$ cat config.mk
export PLATFORM = asap7
export DESIGN_NAME = gcd_display_flat
export DESIGN_NICKNAME = d
export VERILOG_FILES = /design/src/rtl/gcd_display_pkg.sv /design/src/rtl/gcd_display_if.sv /design/src/rtl/gcd_display_bin2bcd.sv /design/src/rtl/gcd_display.sv /design/src/flat_wrapper.sv
export SDC_FILE = /design/constraint.sdc
export NUM_CORES = 1
export LEC_CHECK = 0
export BUFFER_PORTS_ARGS = -buffer_cell BUFx2_ASAP7_75t_R
export CAP_MARGIN = 20
export CELL_PAD_IN_SITES_DETAIL_PLACEMENT = 1
export CELL_PAD_IN_SITES_GLOBAL_PLACEMENT = 2
export CORE_UTILIZATION = 45
export CORNER = TC
export DETAILED_ROUTE_END_ITERATION = 8
export PLACE_DENSITY = 0.92
export SYNTH_ARGS = -nofsm -noshare
export SYNTH_HDL_FRONTEND = slang
export SYNTH_SLANG_ARGS = --single-unit
export TNS_END_PERCENT = 5
$ cat constraint.sdc
# times in ps, capacitances in fF
create_clock -name clk -period 650 [get_ports clk]
set_clock_uncertainty 15 [all_clocks]
set_input_delay 65 -clock clk [delete_from_list [all_inputs] [get_ports clk]]
set_output_delay 65 -clock clk [all_outputs]
set_load 1 [all_outputs]
$ cat src/rtl/gcd_display_pkg.sv
// Shared definitions for the GCD display stage: converter state encoding,
// active-low 7-segment patterns and the digit-to-segment decoder.
package gcd_defs;

  typedef enum logic [1:0] {
    IDLE   = 2'b00,
    SHIFT  = 2'b01,
    COMMIT = 2'b10
  } conv_state_e;

  localparam logic [6:0] SEG_0     = 7'h40;
  localparam logic [6:0] SEG_1     = 7'h79;
  localparam logic [6:0] SEG_2     = 7'h24;
  localparam logic [6:0] SEG_3     = 7'h30;
  localparam logic [6:0] SEG_4     = 7'h19;
  localparam logic [6:0] SEG_5     = 7'h12;
  localparam logic [6:0] SEG_6     = 7'h02;
  localparam logic [6:0] SEG_7     = 7'h78;
  localparam logic [6:0] SEG_8     = 7'h00;
  localparam logic [6:0] SEG_9     = 7'h10;
  localparam logic [6:0] SEG_BLANK = 7'h7F;

  // Non-decimal nibbles cannot occur after conversion; they fall back to blank.
  function automatic logic [6:0] seg_decode(input logic [3:0] digit);
    logic [6:0] seg;
    case (digit)
      4'd0:    seg = SEG_0;
      4'd1:    seg = SEG_1;
      4'd2:    seg = SEG_2;
      4'd3:    seg = SEG_3;
      4'd4:    seg = SEG_4;
      4'd5:    seg = SEG_5;
      4'd6:    seg = SEG_6;
      4'd7:    seg = SEG_7;
      4'd8:    seg = SEG_8;
      4'd9:    seg = SEG_9;
      default: seg = SEG_BLANK;
    endcase
    return seg;
  endfunction

endpackage

$ cat src/rtl/gcd_display_if.sv
// Connection between the GCD controller side (result + load level) and the
// display stage outputs.
interface gcd_display_if #(
  parameter int WIDTH  = 8,
  parameter int DIGITS = 3
);
  logic              gld;
  logic [WIDTH-1:0]  gcd;
  logic [6:0]        seg;
  logic [DIGITS-1:0] an;
  logic              busy;
  logic              valid;

  modport master (output gld, gcd, input seg, an, busy, valid);
  modport slave  (input gld, gcd, output seg, an, busy, valid);
endinterface

$ cat src/rtl/gcd_display_bin2bcd.sv
// Sequential shift-add-3 binary to BCD converter; one shift per clock,
// result is held in bcd while done is high for the single COMMIT cycle.
module gcd_bin2bcd
  import gcd_defs::*;
#(
  parameter int WIDTH  = 8,
  parameter int DIGITS = 3
) (
  input  logic                  clk,
  input  logic                  clr,
  input  logic                  start,
  input  logic [WIDTH-1:0]      bin,
  output logic [4*DIGITS-1:0]   bcd,
  output logic                  busy,
  output logic                  done
);

  localparam int BCD_W = 4 * DIGITS;
  localparam int CNT_W = $clog2(WIDTH + 1);

  conv_state_e      state_r, state_n;
  logic [WIDTH-1:0] bin_r, bin_n;
  logic [BCD_W-1:0] bcd_r, bcd_n, adj_s;
  logic [CNT_W-1:0] cnt_r, cnt_n;
  logic             busy_r, busy_n;

  // Add-3 correction on every nibble that would overflow a decimal digit when doubled.
  always_comb begin
    adj_s = bcd_r;
    for (int i = 0; i < DIGITS; i++) begin
      if (bcd_r[4*i +: 4] >= 4'd5) begin
        adj_s[4*i +: 4] = bcd_r[4*i +: 4] + 4'd3;
      end else begin
        adj_s[4*i +: 4] = bcd_r[4*i +: 4];
      end
    end
  end

  // Next-state and datapath update for the converter FSM.
  always_comb begin
    state_n = state_r;
    bin_n   = bin_r;
    bcd_n   = bcd_r;
    cnt_n   = cnt_r;
    busy_n  = busy_r;
    case (state_r)
      IDLE: begin
        if (start) begin
          bin_n   = bin;
          bcd_n   = {BCD_W{1'b0}};
          cnt_n   = CNT_W'(WIDTH);
          busy_n  = 1'b1;
          state_n = SHIFT;
        end else begin
          state_n = IDLE;
        end
      end
      SHIFT: begin
        {bcd_n, bin_n} = {adj_s[BCD_W-2:0], bin_r, 1'b0};
        cnt_n          = cnt_r - CNT_W'(1);
        if (cnt_r == CNT_W'(1)) begin
          state_n = COMMIT;
        end else begin
          state_n = SHIFT;
        end
      end
      COMMIT: begin
        busy_n  = 1'b0;
        state_n = IDLE;
      end
      default: begin
        busy_n  = 1'b0;
        state_n = IDLE;
      end
    endcase
  end

  // Converter state and datapath registers.
  always_ff @(posedge clk or posedge clr) begin
    if (clr) begin
      state_r <= IDLE;
      bin_r   <= {WIDTH{1'b0}};
      bcd_r   <= {BCD_W{1'b0}};
      cnt_r   <= {CNT_W{1'b0}};
      busy_r  <= 1'b0;
    end else begin
      state_r <= state_n;
      bin_r   <= bin_n;
      bcd_r   <= bcd_n;
      cnt_r   <= cnt_n;
      busy_r  <= busy_n;
    end
  end

  assign bcd  = bcd_r;
  assign busy = busy_r;
  assign done = (state_r == COMMIT);

endmodule

$ cat src/rtl/gcd_display.sv
// GCD result display: captures the result on a gld rise, converts it to BCD
// and scans it onto an active-low multiplexed 7-segment display.
module gcd_display
  import gcd_defs::*;
#(
  parameter int WIDTH       = 8,
  parameter int DIGITS      = 3,
  parameter int REFRESH_DIV = 50000
) (
  input  logic          clk,
  input  logic          clr,
  gcd_display_if.slave  bus
);

  localparam int BCD_W  = 4 * DIGITS;
  localparam int SCAN_W = (REFRESH_DIV > 1) ? $clog2(REFRESH_DIV) : 1;
  localparam int DIG_W  = (DIGITS > 1) ? $clog2(DIGITS) : 1;

  logic              gld_q_r;
  logic              start_s;
  logic              conv_busy_s;
  logic              conv_done_s;
  logic [BCD_W-1:0]  conv_bcd_s;
  logic [BCD_W-1:0]  disp_r;
  logic              valid_r;
  logic [SCAN_W-1:0] scan_r;
  logic [DIG_W-1:0]  dig_r;
  logic [DIG_W-1:0]  msd_s;
  logic [6:0]        seg_s, seg_r;
  logic [DIGITS-1:0] an_s, an_r;

  // A rise seen while the converter is busy is dropped, never queued.
  assign start_s = bus.gld & ~gld_q_r & ~conv_busy_s;

  gcd_bin2bcd #(
    .WIDTH  (WIDTH),
    .DIGITS (DIGITS)
  ) u_bin2bcd (
    .clk   (clk),
    .clr   (clr),
    .start (start_s),
    .bin   (bus.gcd),
    .bcd   (conv_bcd_s),
    .busy  (conv_busy_s),
    .done  (conv_done_s)
  );

  // Load-level edge detect, display register capture and valid flag.
  always_ff @(posedge clk or posedge clr) begin
    if (clr) begin
      gld_q_r <= 1'b0;
      disp_r  <= {BCD_W{1'b0}};
      valid_r <= 1'b0;
    end else begin
      gld_q_r <= bus.gld;
      if (conv_done_s) begin
        disp_r  <= conv_bcd_s;
        valid_r <= 1'b1;
      end else if (start_s) begin
        valid_r <= 1'b0;
      end else begin
        valid_r <= valid_r;
      end
    end
  end

  // Refresh prescaler and digit index.
  always_ff @(posedge clk or posedge clr) begin
    if (clr) begin
      scan_r <= {SCAN_W{1'b0}};
      dig_r  <= {DIG_W{1'b0}};
    end else if (scan_r == SCAN_W'(REFRESH_DIV - 1)) begin
      scan_r <= {SCAN_W{1'b0}};
      if (dig_r == DIG_W'(DIGITS - 1)) begin
        dig_r <= {DIG_W{1'b0}};
      end else begin
        dig_r <= dig_r + DIG_W'(1);
      end
    end else begin
      scan_r <= scan_r + SCAN_W'(1);
    end
  end

  // Most significant nonzero digit; stays 0 for a zero value so units still show.
  always_comb begin
    msd_s = {DIG_W{1'b0}};
    for (int j = 0; j < DIGITS; j++) begin
      if (disp_r[4*j +: 4] != 4'd0) begin
        msd_s = DIG_W'(j);
      end else begin
        msd_s = msd_s;
      end
    end
  end

  // Segment pattern and digit enable for the current scan position.
  always_comb begin
    an_s = ~(DIGITS'(1) << dig_r);
    if (!valid_r) begin
      seg_s = SEG_BLANK;
    end else if (dig_r > msd_s) begin
      seg_s = SEG_BLANK;
    end else begin
      seg_s = seg_decode(disp_r[{dig_r, 2'b00} +: 4]);
    end
  end

  // Registered display drive.
  always_ff @(posedge clk or posedge clr) begin
    if (clr) begin
      seg_r <= SEG_BLANK;
      an_r  <= {DIGITS{1'b1}};
    end else begin
      seg_r <= seg_s;
      an_r  <= an_s;
    end
  end

  assign bus.seg   = seg_r;
  assign bus.an    = an_r;
  assign bus.busy  = conv_busy_s;
  assign bus.valid = valid_r;

endmodule

$ cat src/flat_wrapper.sv
// flat-port wrapper written by rule: the top's interface ports become plain ports
module gcd_display_flat import gcd_defs::*;
#(
  parameter int WIDTH       = 8,
  parameter int DIGITS      = 3,
  parameter int REFRESH_DIV = 50000
)
  (clk, clr, bus_gld, bus_gcd, bus_seg, bus_an, bus_busy, bus_valid);
  gcd_display_if #(.WIDTH(WIDTH), .DIGITS(DIGITS)) bus_i ();
  input  logic clk;
  input  logic clr;
  input wire logic [$bits(bus_i.gld)-1:0] bus_gld;
  input wire logic [$bits(bus_i.gcd)-1:0] bus_gcd;
  output wire logic [$bits(bus_i.seg)-1:0] bus_seg;
  output wire logic [$bits(bus_i.an)-1:0] bus_an;
  output wire logic [$bits(bus_i.busy)-1:0] bus_busy;
  output wire logic [$bits(bus_i.valid)-1:0] bus_valid;
  assign bus_i.gld = bus_gld;
  assign bus_i.gcd = bus_gcd;
  assign bus_seg = bus_i.seg;
  assign bus_an = bus_i.an;
  assign bus_busy = bus_i.busy;
  assign bus_valid = bus_i.valid;
  gcd_display #(.WIDTH(WIDTH), .DIGITS(DIGITS), .REFRESH_DIV(REFRESH_DIV)) u_core (.clk(clk), .clr(clr), .bus(bus_i));
endmodule
-- Word-level counts from Yosys, hierarchy flattened
Memories as Yosys holds them, arrays and structs flattened.
Cells that the tools add are included.
- memory bits (read-only): 112
- word-level logic and storage cells: 66
- input bits: 11
- output and inout port bits: 12
- memories: 1
- bits in registers: 69
- add/sub/neg operators: 6
- mux-type cells: 22
- equality and inequality tests: 6
- magnitude comparators: 4
- bitwise logic cells: 6
- shift operators: 2
- reduce and logical (&&, ||, !) cells: 7
- memory list (name ; words ; width ; read ports ; clocked after Yosys merged registers in ; wr ports ; RTL line ; text):
    (no name shown) ; 16 ; 7 ; 1 ; 0 ; 0 ; gcd_display_pkg.sv:26 ; case (digit)
- operators with widths (operator ; count):
    $pmux W12 S2 ; 1
    $add A16 B1 Y16 const B ; 1
    $eq A16 B16 Y1 const B ; 1
    $mux W16 ; 1
    $pmux W8 S2 ; 1
    $mux W7 ; 2
    $ge A4 B3 Y1 const B ; 3
    $mux W12 ; 1
    $mux W4 ; 3
    $shiftx A12 B5 Y4 ; 1
    $add A4 B2 Y4 const B ; 2
    $mux W8 ; 1
    $pmux W4 S2 ; 1
    $reduce_bool A4 Y1 ; 2
    $mux W2 ; 3
    $mux W1 ; 5
    $eq A2 B2 Y1 const B ; 2
    $eq A4 B1 Y1 const B ; 1
    $pmux W2 S2 ; 1
    $reduce_and A2 Y1 ; 2
    $reduce_bool A2 Y1 ; 2
    $sub A4 B1 Y4 const B ; 1
    $add A3 B2 Y3 const B ; 1
    $mux W3 ; 1
    other kinds (10) ; 13

-- Depth between registers and ports, before layout
Gate-level depths: netlist of the first run.
- depth in word-level cells: 6
- gate-level depth with buffers: 6
- mapped depth without buffers: 5

-- Modules after synthesis
Synthesis of the first run repeated with hierarchy kept, for this count alone.
- cells, all modules: 358
- area total of the unflattened synthesis: 52.955 sq um
- by module, submodules not included (module ; cells each ; sequential area each (sq um) ; area each (sq um) ; instances):
    gcd_display ; 207 ; 15.921 ; 31.230 ; 1
    gcd_bin2bcd ; 151 ; 10.235 ; 21.724 ; 1

-- Least setup slack after synthesis of the first run
No wires, ideal clock.
- kind: register to register
- start: register u_core.scan_r[0]
- end: register u_core.scan_r[15]
- buffers on the path: 1
- cell stages (with the launch flop): 7
- setup slack: 335.7 ps
- arrival: 280.8 ps
- required time: 616.4 ps
- library setup time: 18.6 ps
- clock period less this slack: 314.3 ps
- cells stage by stage: DFFASRHQNx1 -> OR4x1 -> OR4x1 -> BUFx3 -> OR4x1 -> XOR2x2 -> AND2x4
- longest elaborated chain between the ends: 2
- elaborated cells between the ends (all ways): 3
- those cells by class: add/sub (1); eq/ne (1); mux (1)
- RTL lines (what ; RTL line ; text):
    start, declared ; gcd_display.sv:26 ; logic [SCAN_W-1:0] scan_r;
    start signal, assigned ; gcd_display.sv:70 ; scan_r <= {SCAN_W{1'b0}};
    start signal, assigned ; gcd_display.sv:73 ; scan_r <= {SCAN_W{1'b0}};
    start signal, assigned ; gcd_display.sv:80 ; scan_r <= scan_r + SCAN_W'(1);
    $add A16 B1 Y16 / $eq A16 B16 Y1 (equally long branches) ; gcd_display.sv:80, gcd_display.sv:72 ;
    $mux W16 * ; gcd_display.sv:72 ; end else if (scan_r == SCAN_W'(REFRESH_DIV - 1)) begin
Every way passes the cells marked *; elsewhere a longest branch is shown, timed or not.
A chain may end at the register's enable or synchronous reset.

-- Final worst setup path of the first run
- start: register u_core.u_bin2bcd.state_r[0]
- end: register u_core.u_bin2bcd.cnt_r[3]
- longest elaborated chain between the ends: 3
- elaborated cells between the ends (all ways): 6
- those cells by class: eq/ne (2); mux (1); reduce/logical (3)
- RTL lines (what ; RTL line ; text):
    start, declared ; gcd_display_bin2bcd.sv:21 ; conv_state_e state_r, state_n;
    start signal, assigned ; gcd_display_bin2bcd.sv:87 ; state_r <= state_n;
    $logic_not A2 Y1 / $eq A2 B1 Y1 (equally long branches) ; gcd_display_bin2bcd.sv:46 ; case (state_r)
    $ne A2 B1 Y1 (no source line) / $reduce_bool A2 Y1 (equally long branches) ; -- ;
    $reduce_and A2 Y1 (no source line) ; -- ;
    end signal, assigned ; gcd_display_bin2bcd.sv:84 ; cnt_r <= {CNT_W{1'b0}};
    end signal, assigned ; gcd_display_bin2bcd.sv:90 ; cnt_r <= cnt_n;
    end, declared ; gcd_display_bin2bcd.sv:24 ; logic [CNT_W-1:0] cnt_r, cnt_n;
Parallel ways exist; a longest one is shown, timed or not.

==> results.ini, run 1 <==
[yosys]
avgSynthCellArea_sq_um = 0.156
netlist-cell-type-count = 29
syn_area_sq_um = 50.0
ys_ff_latch = 69
synthCells = 321
ys_seq_area_share_pct = 52.3
yosysWarnings = 1

[clock_network]
htree_levels = 3
cts.repair.resized = 0
clk_latency_ps = 66
clkSinkCount = 69
clk_pin_slew_ps = 38
cts_tree = done
cts_root_buffer = BUFx2
numCtsBuffers = 9
clockBufferDepth = 2

[sta]
tns_ps = 0
slew_violations = 0
layout_setup_ws_ps = 308
rsz0062_at_grt = false
finalCriticalPeriod_ps = 342
setup_viol = 0
fin_crit_sh_pct = 52.6
slew_headroom_pct = 27.9
worstMarginPinSlew_ps = 231
max_freq_ghz = 2.93
hold_viol_final = 0

[finish]
fin_area_sq_um = 57.6
final_util_pct = 53.6
drive_above_1_share_pct = 25.4
antenna-diode-count = 0
layout.nets = 425
final_cells = 494
area_delta_synth_final_pct = 15.2

[place]
pre_cts_slack_ps = 311
gp_congestion = 0.509
place_inst = 472
hpwl_um = 615
postPlaceCellArea_sq_um = 55.6
io_buffers = 22

[routing]
wl_m3_um = 432
routed_wl_um = 844
first_pass_iters = 4
drtAntennaViolNets = 0
wl_m2_um = 335
wl_per_cell_um = 1.71
vias = 3228
drtIter0Drc = 96
wl_m4_um = 56
vias_per_cell = 6.53
drcViolationCount = 0

[power_and_ir_drop]
ir_drop_uv = 1100
power_switching_mw = 0.0523
p_clk_share_pct = 47.3
seq_power_share_pct = 48.1
power.internal_mw = 0.109
power.density_mw_per_mm2 = 2800
switching_share_pct = 32.4
pwr-share-comb_pct = 4.5
p_leak_nw = 45.4

[setup_path]
crit_path_end_kind = flop
cp_slowest_cell = DFFASRHQNx1
crit_fanout = 14
timing.rr.end = u_core.u_bin2bcd.cnt_r[3]$_DFFE_PP0P_
required_ps = 681
r2r_setup_slack_ps = 308
crit_arrival_ps = 373
critPathLaunchType = flop
cpPeakStageDelay_ps = 96
worstRegToRegCells = 5
r2r_start = u_core.u_bin2bcd.state_r[0]$_DFF_PP0_
path_cells = INVx1 -> AO21x1 -> AND4x1 -> XOR2x2 -> NAND2x1
crit_type = flop to flop

[global_routing]
grt_pass1_vias = 3008
grt_pass1_wl_um = 1450
grt_max_degree = 70
grt_usage_pct = 7.21
grt-ovfl-total = 0

[floorplanning]
io_pins = 23
start_util_pct = 46.5
core_area_sq_um = 107
die_y_um = 12.5
core.rowCount = 38
die_area_sq_um = 157
die_w_um = 12.5

[hold_path]
min_path_type = primary input to flop
hold_start = bus_gcd[2]
min_to = u_core.u_bin2bcd.bin_r[2]$_DFFE_PP0P_
hold_depth = 2

[run]
max_cap_violations = 0

[status]
outcome = complete, no violations

## power by group through the flow
stage	Combinational [mW]	Clock [mW]	Sequential [mW]
6_report	0.00733	0.0764	0.0777
5_1_grt	0.00792	0.0818	0.0776
4_1_cts	0.00679	0.0778	0.0777
3_5_place_dp	0.00647	0	0.0807
3_3_place_gp	0.00646	0	0.0807
2_1_floorplan	0.00478	0	0.0808
## synth_stat cells (all sizes together)
library cell / n / area [sq um]
XOR2: 10 / 1.60
AO21: 21 / 1.84
OAI22: 7 / 1.02
AND2: 14 / 1.28
OR3: 13 / 1.14
INV: 40 / 1.75
NOR2: 12 / 1.05
XNOR2: 3 / 0.481
OA222: 7 / 1.22
AO211: 1 / 0.233
OR2: 6 / 0.525
NAND2: 24 / 2.10
BUF: 16 / 1.22
AND3: 18 / 1.57
DFFASRHQN: 69 / 26.2
AO32: 4 / 0.467
AND4: 7 / 0.714
OR4: 6 / 0.612
AOI221: 1 / 0.204
AOI21: 7 / 0.816
OA211: 7 / 0.816
TIEHI: 1 / 0.0437
OAI21: 10 / 1.17
OR5: 2 / 0.233
AOI211: 1 / 0.175
OA21: 12 / 1.22
AO221: 2 / 0.292
## worst max-delay path, delay by kind of cell (launching register included)
| family | cells | cell delay (ps) |
|---|---|---|
| AO/OA/AOI/OAI | 1 | 78 |
| XOR/XNOR | 1 | 29 |
| flip-flops | 1 | 96 |
| buffers and inverters | 1 | 48 |
| AND/OR/NAND/NOR | 2 | 54 |
## through the flow
| stage | power [mW] | hold WS, ps |
|---|---|---|
| after global placement | 0.0871 | 42.0 |
| after global routing | 0.167 | 0.00496 |
| after floorplan | 0.0856 | 39.6 |
| after CTS | 0.162 | 2.78 |
| final | 0.161 | 6.79 |
| after detailed placement | 0.0872 | 43.8 |
## per-layer routing
layer	vias to the layer above	GRT usage (%)	share of wire, %
M1	1219	-	-
M2	1865	16.1	40
M4	24	2.32	6.6
M3	120	14.6	51
M5	0	2.42	2.3
M6	0	0	0
M7	-	0	0
## area by class of cell
type | instances | area [sq um]
well taps | 76 | 2.22
clock inverters | 4 | 0.365
tie cells | 69 | 3.02
fillers | 716 | 49.9
repair buffers | 30 | 2.20
clock buffers | 11 | 1.06
flip-flops and latches | 69 | 26.2
multi-input cells | 195 | 20.8
inverters | 40 | 1.76
## what timing repair did
| item | CTS | global route |
|---|---|---|
| endpoints found under the setup margin | 0 | 0 |
| endpoints found under the hold margin | 2 | 4 |
| hold buffers | 3 | 4 |
| setup buffers | 0 | 0 |
## registers in the layout (all words and copies together) (netlist names)
register / cells
u_core.u_bin2bcd.state_r: 2
u_core.u_bin2bcd.busy: 1
u_core.bus.seg: 7
u_core.gld_q_r: 1
u_core.u_bin2bcd.bcd: 12
u_core.u_bin2bcd.cnt_r: 4
u_core.bus.an: 3
u_core.scan_r: 16
u_core.bus.valid: 1
u_core.disp_r: 12
u_core.u_bin2bcd.bin_r: 8
u_core.dig_r: 2
## worst max-delay path by stage
stage	startpoint	endpoint	slack, ps	depth (start not counted)
final	u_core.u_bin2bcd.state_r[0]$_DFF_PP0_	u_core.u_bin2bcd.cnt_r[3]$_DFFE_PP0P_	308	5
after global routing	u_core.u_bin2bcd.state_r[0]$_DFF_PP0_	u_core.u_bin2bcd.cnt_r[3]$_DFFE_PP0P_	294	5
after CTS	u_core.u_bin2bcd.state_r[0]$_DFF_PP0_	u_core.u_bin2bcd.cnt_r[3]$_DFFE_PP0P_	306	5
after detailed placement	u_core.u_bin2bcd.state_r[0]$_DFF_PP0_	u_core.u_bin2bcd.cnt_r[3]$_DFFE_PP0P_	311	5
after global placement	u_core.u_bin2bcd.state_r[0]$_DFF_PP0_	u_core.u_bin2bcd.cnt_r[3]$_DFFE_PP0P_	317	5
after floorplan	clr	u_core.bus.an[0]$_DFF_PP1_	290	1
## logic make-up after synthesis
group,share of synthesized area [%]
AO/OA/AOI/OAI,19.0
XOR/XNOR,4.17
buffers and inverters,5.95
flip-flops,52.3
other,0.0875
AND/OR/NAND/NOR,18.5
## layout by cell type, fill, tap and decap left out, drive strengths merged, types with 2 or more instances in the layout
master / count
DFFASRHQN: 69
TIEHI: 69
INV: 44
BUF: 41
NAND2: 24
AO21: 21
AND3: 18
AND2: 14
OR3: 13
OA21: 12
NOR2: 12
OAI21: 10
XOR2: 10
AND4: 7
OAI22: 7
OA211: 7
OA222: 7
AOI21: 7
OR4: 6
OR2: 6
AO32: 4
XNOR2: 3
OR5: 2
AO221: 2
Note: power is estimated with default switching activity, not from simulation.
==> run 2: changes to the inputs <==
Settings changed: ABC_AREA set to 1, CORE_UTILIZATION 45 to 42, PLACE_DENSITY 0.92 to 0.88.
Clock period 650 ps to 350 ps, I/O delays scaled along.
==> results.ini, run 2 <==
[status]
outcome = complete, no violations  ; unchanged

[floorplanning]
die_w_um = 13.5  ; was 12.5 um
core.rowCount = 42  ; was 38
io_pins = 23  ; unchanged
die_area_sq_um = 182  ; was 157 sq um
die_y_um = 13.5  ; was 12.5 um
core_area_sq_um = 130  ; was 107 sq um
start_util_pct = 42.7  ; was 46.5%

[power_and_ir_drop]
ir_drop_uv = 4100  ; was 1100 uV
power.density_mw_per_mm2 = 13600  ; was 2800 mW/mm^2
p_leak_nw = 42.9  ; was 45.4 nW

[clock_network]
post-cts-setup-buffers = 0  ; unchanged
cts_tree = done  ; unchanged
numCtsBuffers = 9  ; unchanged
clk_pin_slew_ps = 21  ; was 38 ps
cts_root_buffer = BUFx4  ; was BUFx2
clockBufferDepth = 2  ; unchanged
clk_latency_ps = 62  ; was 66 ps
htree_levels = 3  ; unchanged
cts.repair.resized = 0  ; unchanged
clkSinkCount = 69  ; unchanged

[routing]
drcViolationCount = 0  ; unchanged
drtIter0Drc = 34  ; was 96
routed_wl_um = 910  ; was 844 um
drtAntennaViolNets = 0  ; unchanged
vias = 3472  ; was 3228
wl_per_cell_um = 1.55  ; was 1.71 um
vias_per_cell = 5.90  ; was 6.53
first_pass_iters = 3  ; was 4

[sta]
slew_violations = 0  ; unchanged
rsz0062_at_grt = false  ; unchanged
finalCriticalPeriod_ps = 294  ; was 342 ps
slew_headroom_pct = 61.7  ; was 27.9%
tns_ps = 0  ; unchanged
hold_viol_final = 0  ; unchanged
worstMarginPinSlew_ps = 123  ; was 231 ps
setup_viol = 0  ; unchanged
max_freq_ghz = 3.40  ; was 2.93 GHz
fin_crit_sh_pct = 84.1  ; was 52.6%

[yosys]
netlist-cell-type-count = 33  ; was 29
synth.area.top_cells = DFFASRHQNx1 47%, NOR2x1 8.7%, NAND2x1 5.8%, INVx1 4.8%, AO21x1 4.6%  ; was DFFASRHQNx1 52%, NAND2x1 4.2%, AO21x1 3.7%, INVx1 3.5%, XOR2x2 3.2%
ys_seq_area_share_pct = 47.2  ; was 52.3%
netlist.area_leader.share_pct = 47.2  ; was 52.3%
yosysWarnings = 1  ; unchanged
synth_common_cells = 69 x DFFASRHQNx1, 61 x INVx1, 55 x NOR2x1  ; was 69 x DFFASRHQNx1, 40 x INVx1, 24 x NAND2x1
syn_area_sq_um = 55.4  ; was 50.0 sq um
avgSynthCellArea_sq_um = 0.145  ; was 0.156 sq um
ys_async_sr_fraction_pct = 100  ; unchanged
ys_ff_latch = 69  ; unchanged
synth_top_area_cell = DFFASRHQNx1  ; unchanged
synthCells = 381  ; was 321
synth.most_common_cell = DFFASRHQNx1  ; unchanged
ys.flop_type = DFFASRHQNx1  ; unchanged

[run]
max_cap_violations = 0  ; unchanged

[global_routing]
grt-ovfl-total = 0  ; unchanged
grt_pass1_wl_um = 1590  ; was 1450 um
grt_max_degree = 48  ; was 70
grt_pass1_vias = 3475  ; was 3008
grt_usage_pct = 6.79  ; was 7.21%

[finish]
regMostFlops = u_core.scan_r  ; unchanged
area_delta_synth_final_pct = 18.0  ; was 15.2%
layout.nets = 511  ; was 425
final_util_pct = 50.3  ; was 53.6%
multi_input_area_sq_um = 25.3  ; was 20.8 sq um
fillCellCount = 878  ; was 716
regArea_sq_um = 26.2  ; unchanged
drive_above_1_share_pct = 20.6  ; was 25.4%
antenna-diode-count = 0  ; unchanged
mostFrequentLayoutCells = 69 x DFFASRHQNx1, 69 x TIEHIx1, 60 x INVx1  ; was 69 x DFFASRHQNx1, 69 x TIEHIx1, 39 x INVx1
largest_reg_flops = 16  ; unchanged

[setup_path]
crit_path_end_kind = flop  ; unchanged
crit_fanout = 9  ; was 14
crit_arrival_ps = 324  ; was 373 ps
critPathLaunchType = flop  ; unchanged
required_ps = 379  ; was 681 ps
crit_type = flop to flop  ; unchanged

[place]
io_buffers = 22  ; unchanged
hpwl_um = 667  ; was 615 um
gp_congestion = 0.500  ; was 0.509

[hold_path]
min_path_type = primary input to flop  ; unchanged

-- run 2: changes by cell type after synthesis, sizes merged, moves of 6 or more --
cell,change
INV,+25
BUF,-7
AO21,+8
OA222,-7
NAND3,+13
OA211,-7
OAI21,+6
AO22,+8
OR3,-11
NOR2,+45
OA21,-8
AND3,-7
NAND2,+15
-- run 2: layout make-up --
type	instances	area share, %
Sequential cell	69	40.0
Tap cell	84	3.75
Clock buffer	15	2.63
Inverter	65	4.60
Tie cell	69	4.62
Timing Repair Buffer	49	5.71
Multi-Input combinational cell	237	38.7
-- run 2: routing by layer --
metal  wire, um  global-route usage (%)  part of all wire [%]  vias to the layer above
M1            -                       -                     -                     1379
M2          359                    14.6                    39                     1960
M3          473                    14.1                    52                      115
M4           53                    1.90                   5.8                       18
M5           23                    2.68                   2.5                        0
M6            0                       0                     0                        0
M7            0                       0                     0                        -
-- run 2: per-stage QoR --
| step | hold WS (ps) | std cells | area [sq um] | setup slack, ps | total power [mW] |
|---|---|---|---|---|---|
| 6_report | 8.44 | 588 | 65.3 | 55.6 | 0.891 |
| 2_1_floorplan | 9.62 | 449 | 58.3 | 20.4 | 0.676 |
| 5_1_grt | 4.94 | 588 | 65.3 | 40.3 | 0.933 |
| 3_5_place_dp | 30.4 | 553 | 62.2 | 52.6 | 0.731 |
| 3_3_place_gp | 29.4 | 553 | 62.2 | 61.2 | 0.726 |
| 4_1_cts | 5.24 | 588 | 65.3 | 53.7 | 0.900 |
-- run 2: path summary, 6_finish.rpt --
check                                            startpoint  cells past startpoint  slack [ps]                                     to
worst max-delay path            u_core.dig_r[0]$_DFFE_PP0P_                      8          56            u_core.bus.seg[6]$_DFF_PP1_
worst min-delay path                             bus_gcd[0]                      4           8  u_core.u_bin2bcd.bin_r[0]$_DFFE_PP0P_
worst max register to register  u_core.dig_r[0]$_DFFE_PP0P_                      8          56            u_core.bus.seg[6]$_DFF_PP1_
worst min register to register   u_core.scan_r[0]$_DFF_PP0_                      0          40             u_core.scan_r[0]$_DFF_PP0_
max in group asynchronous                               clr                      5         210           u_core.disp_r[9]$_DFFE_PP0P_
min in group asynchronous                               clr                      4          10           u_core.disp_r[2]$_DFFE_PP0P_
-- run 2: where the power goes --
group	internal, mW	leakage, nW	switching, mW
Clock	0.0877	2.13	0.0779
Sequential	0.288	11.5	0.0559
Combinational	0.173	29.3	0.208
-- run 2: what timing repair did --
item                       4_1_cts  5_1_grt
hold endpoints to repair        32        0
hold buffers                    20        0
setup endpoints to repair        0        0
-- run 2: kinds of logic (layout without fill, tap and decap cells) --
kind of cell,Yosys count,count (layout),synth area share [%]
other cells,1,69,0.0790
flops,69,69,47.2
buf+inv,74,129,7.08
compound gates,80,80,16.3
simple gates,143,143,25.3
xor+xnor,14,14,4.05
-- run 2: worst max-delay path: stages (launching register included) --
cell         delay, ps
DFFASRHQNx1         84
BUFx3               42
NOR2x1              21
INVx1               13
NAND2x1             13
AOI21x1             17
AOI21x1             23
NOR2x2              26
NAND2x1             17
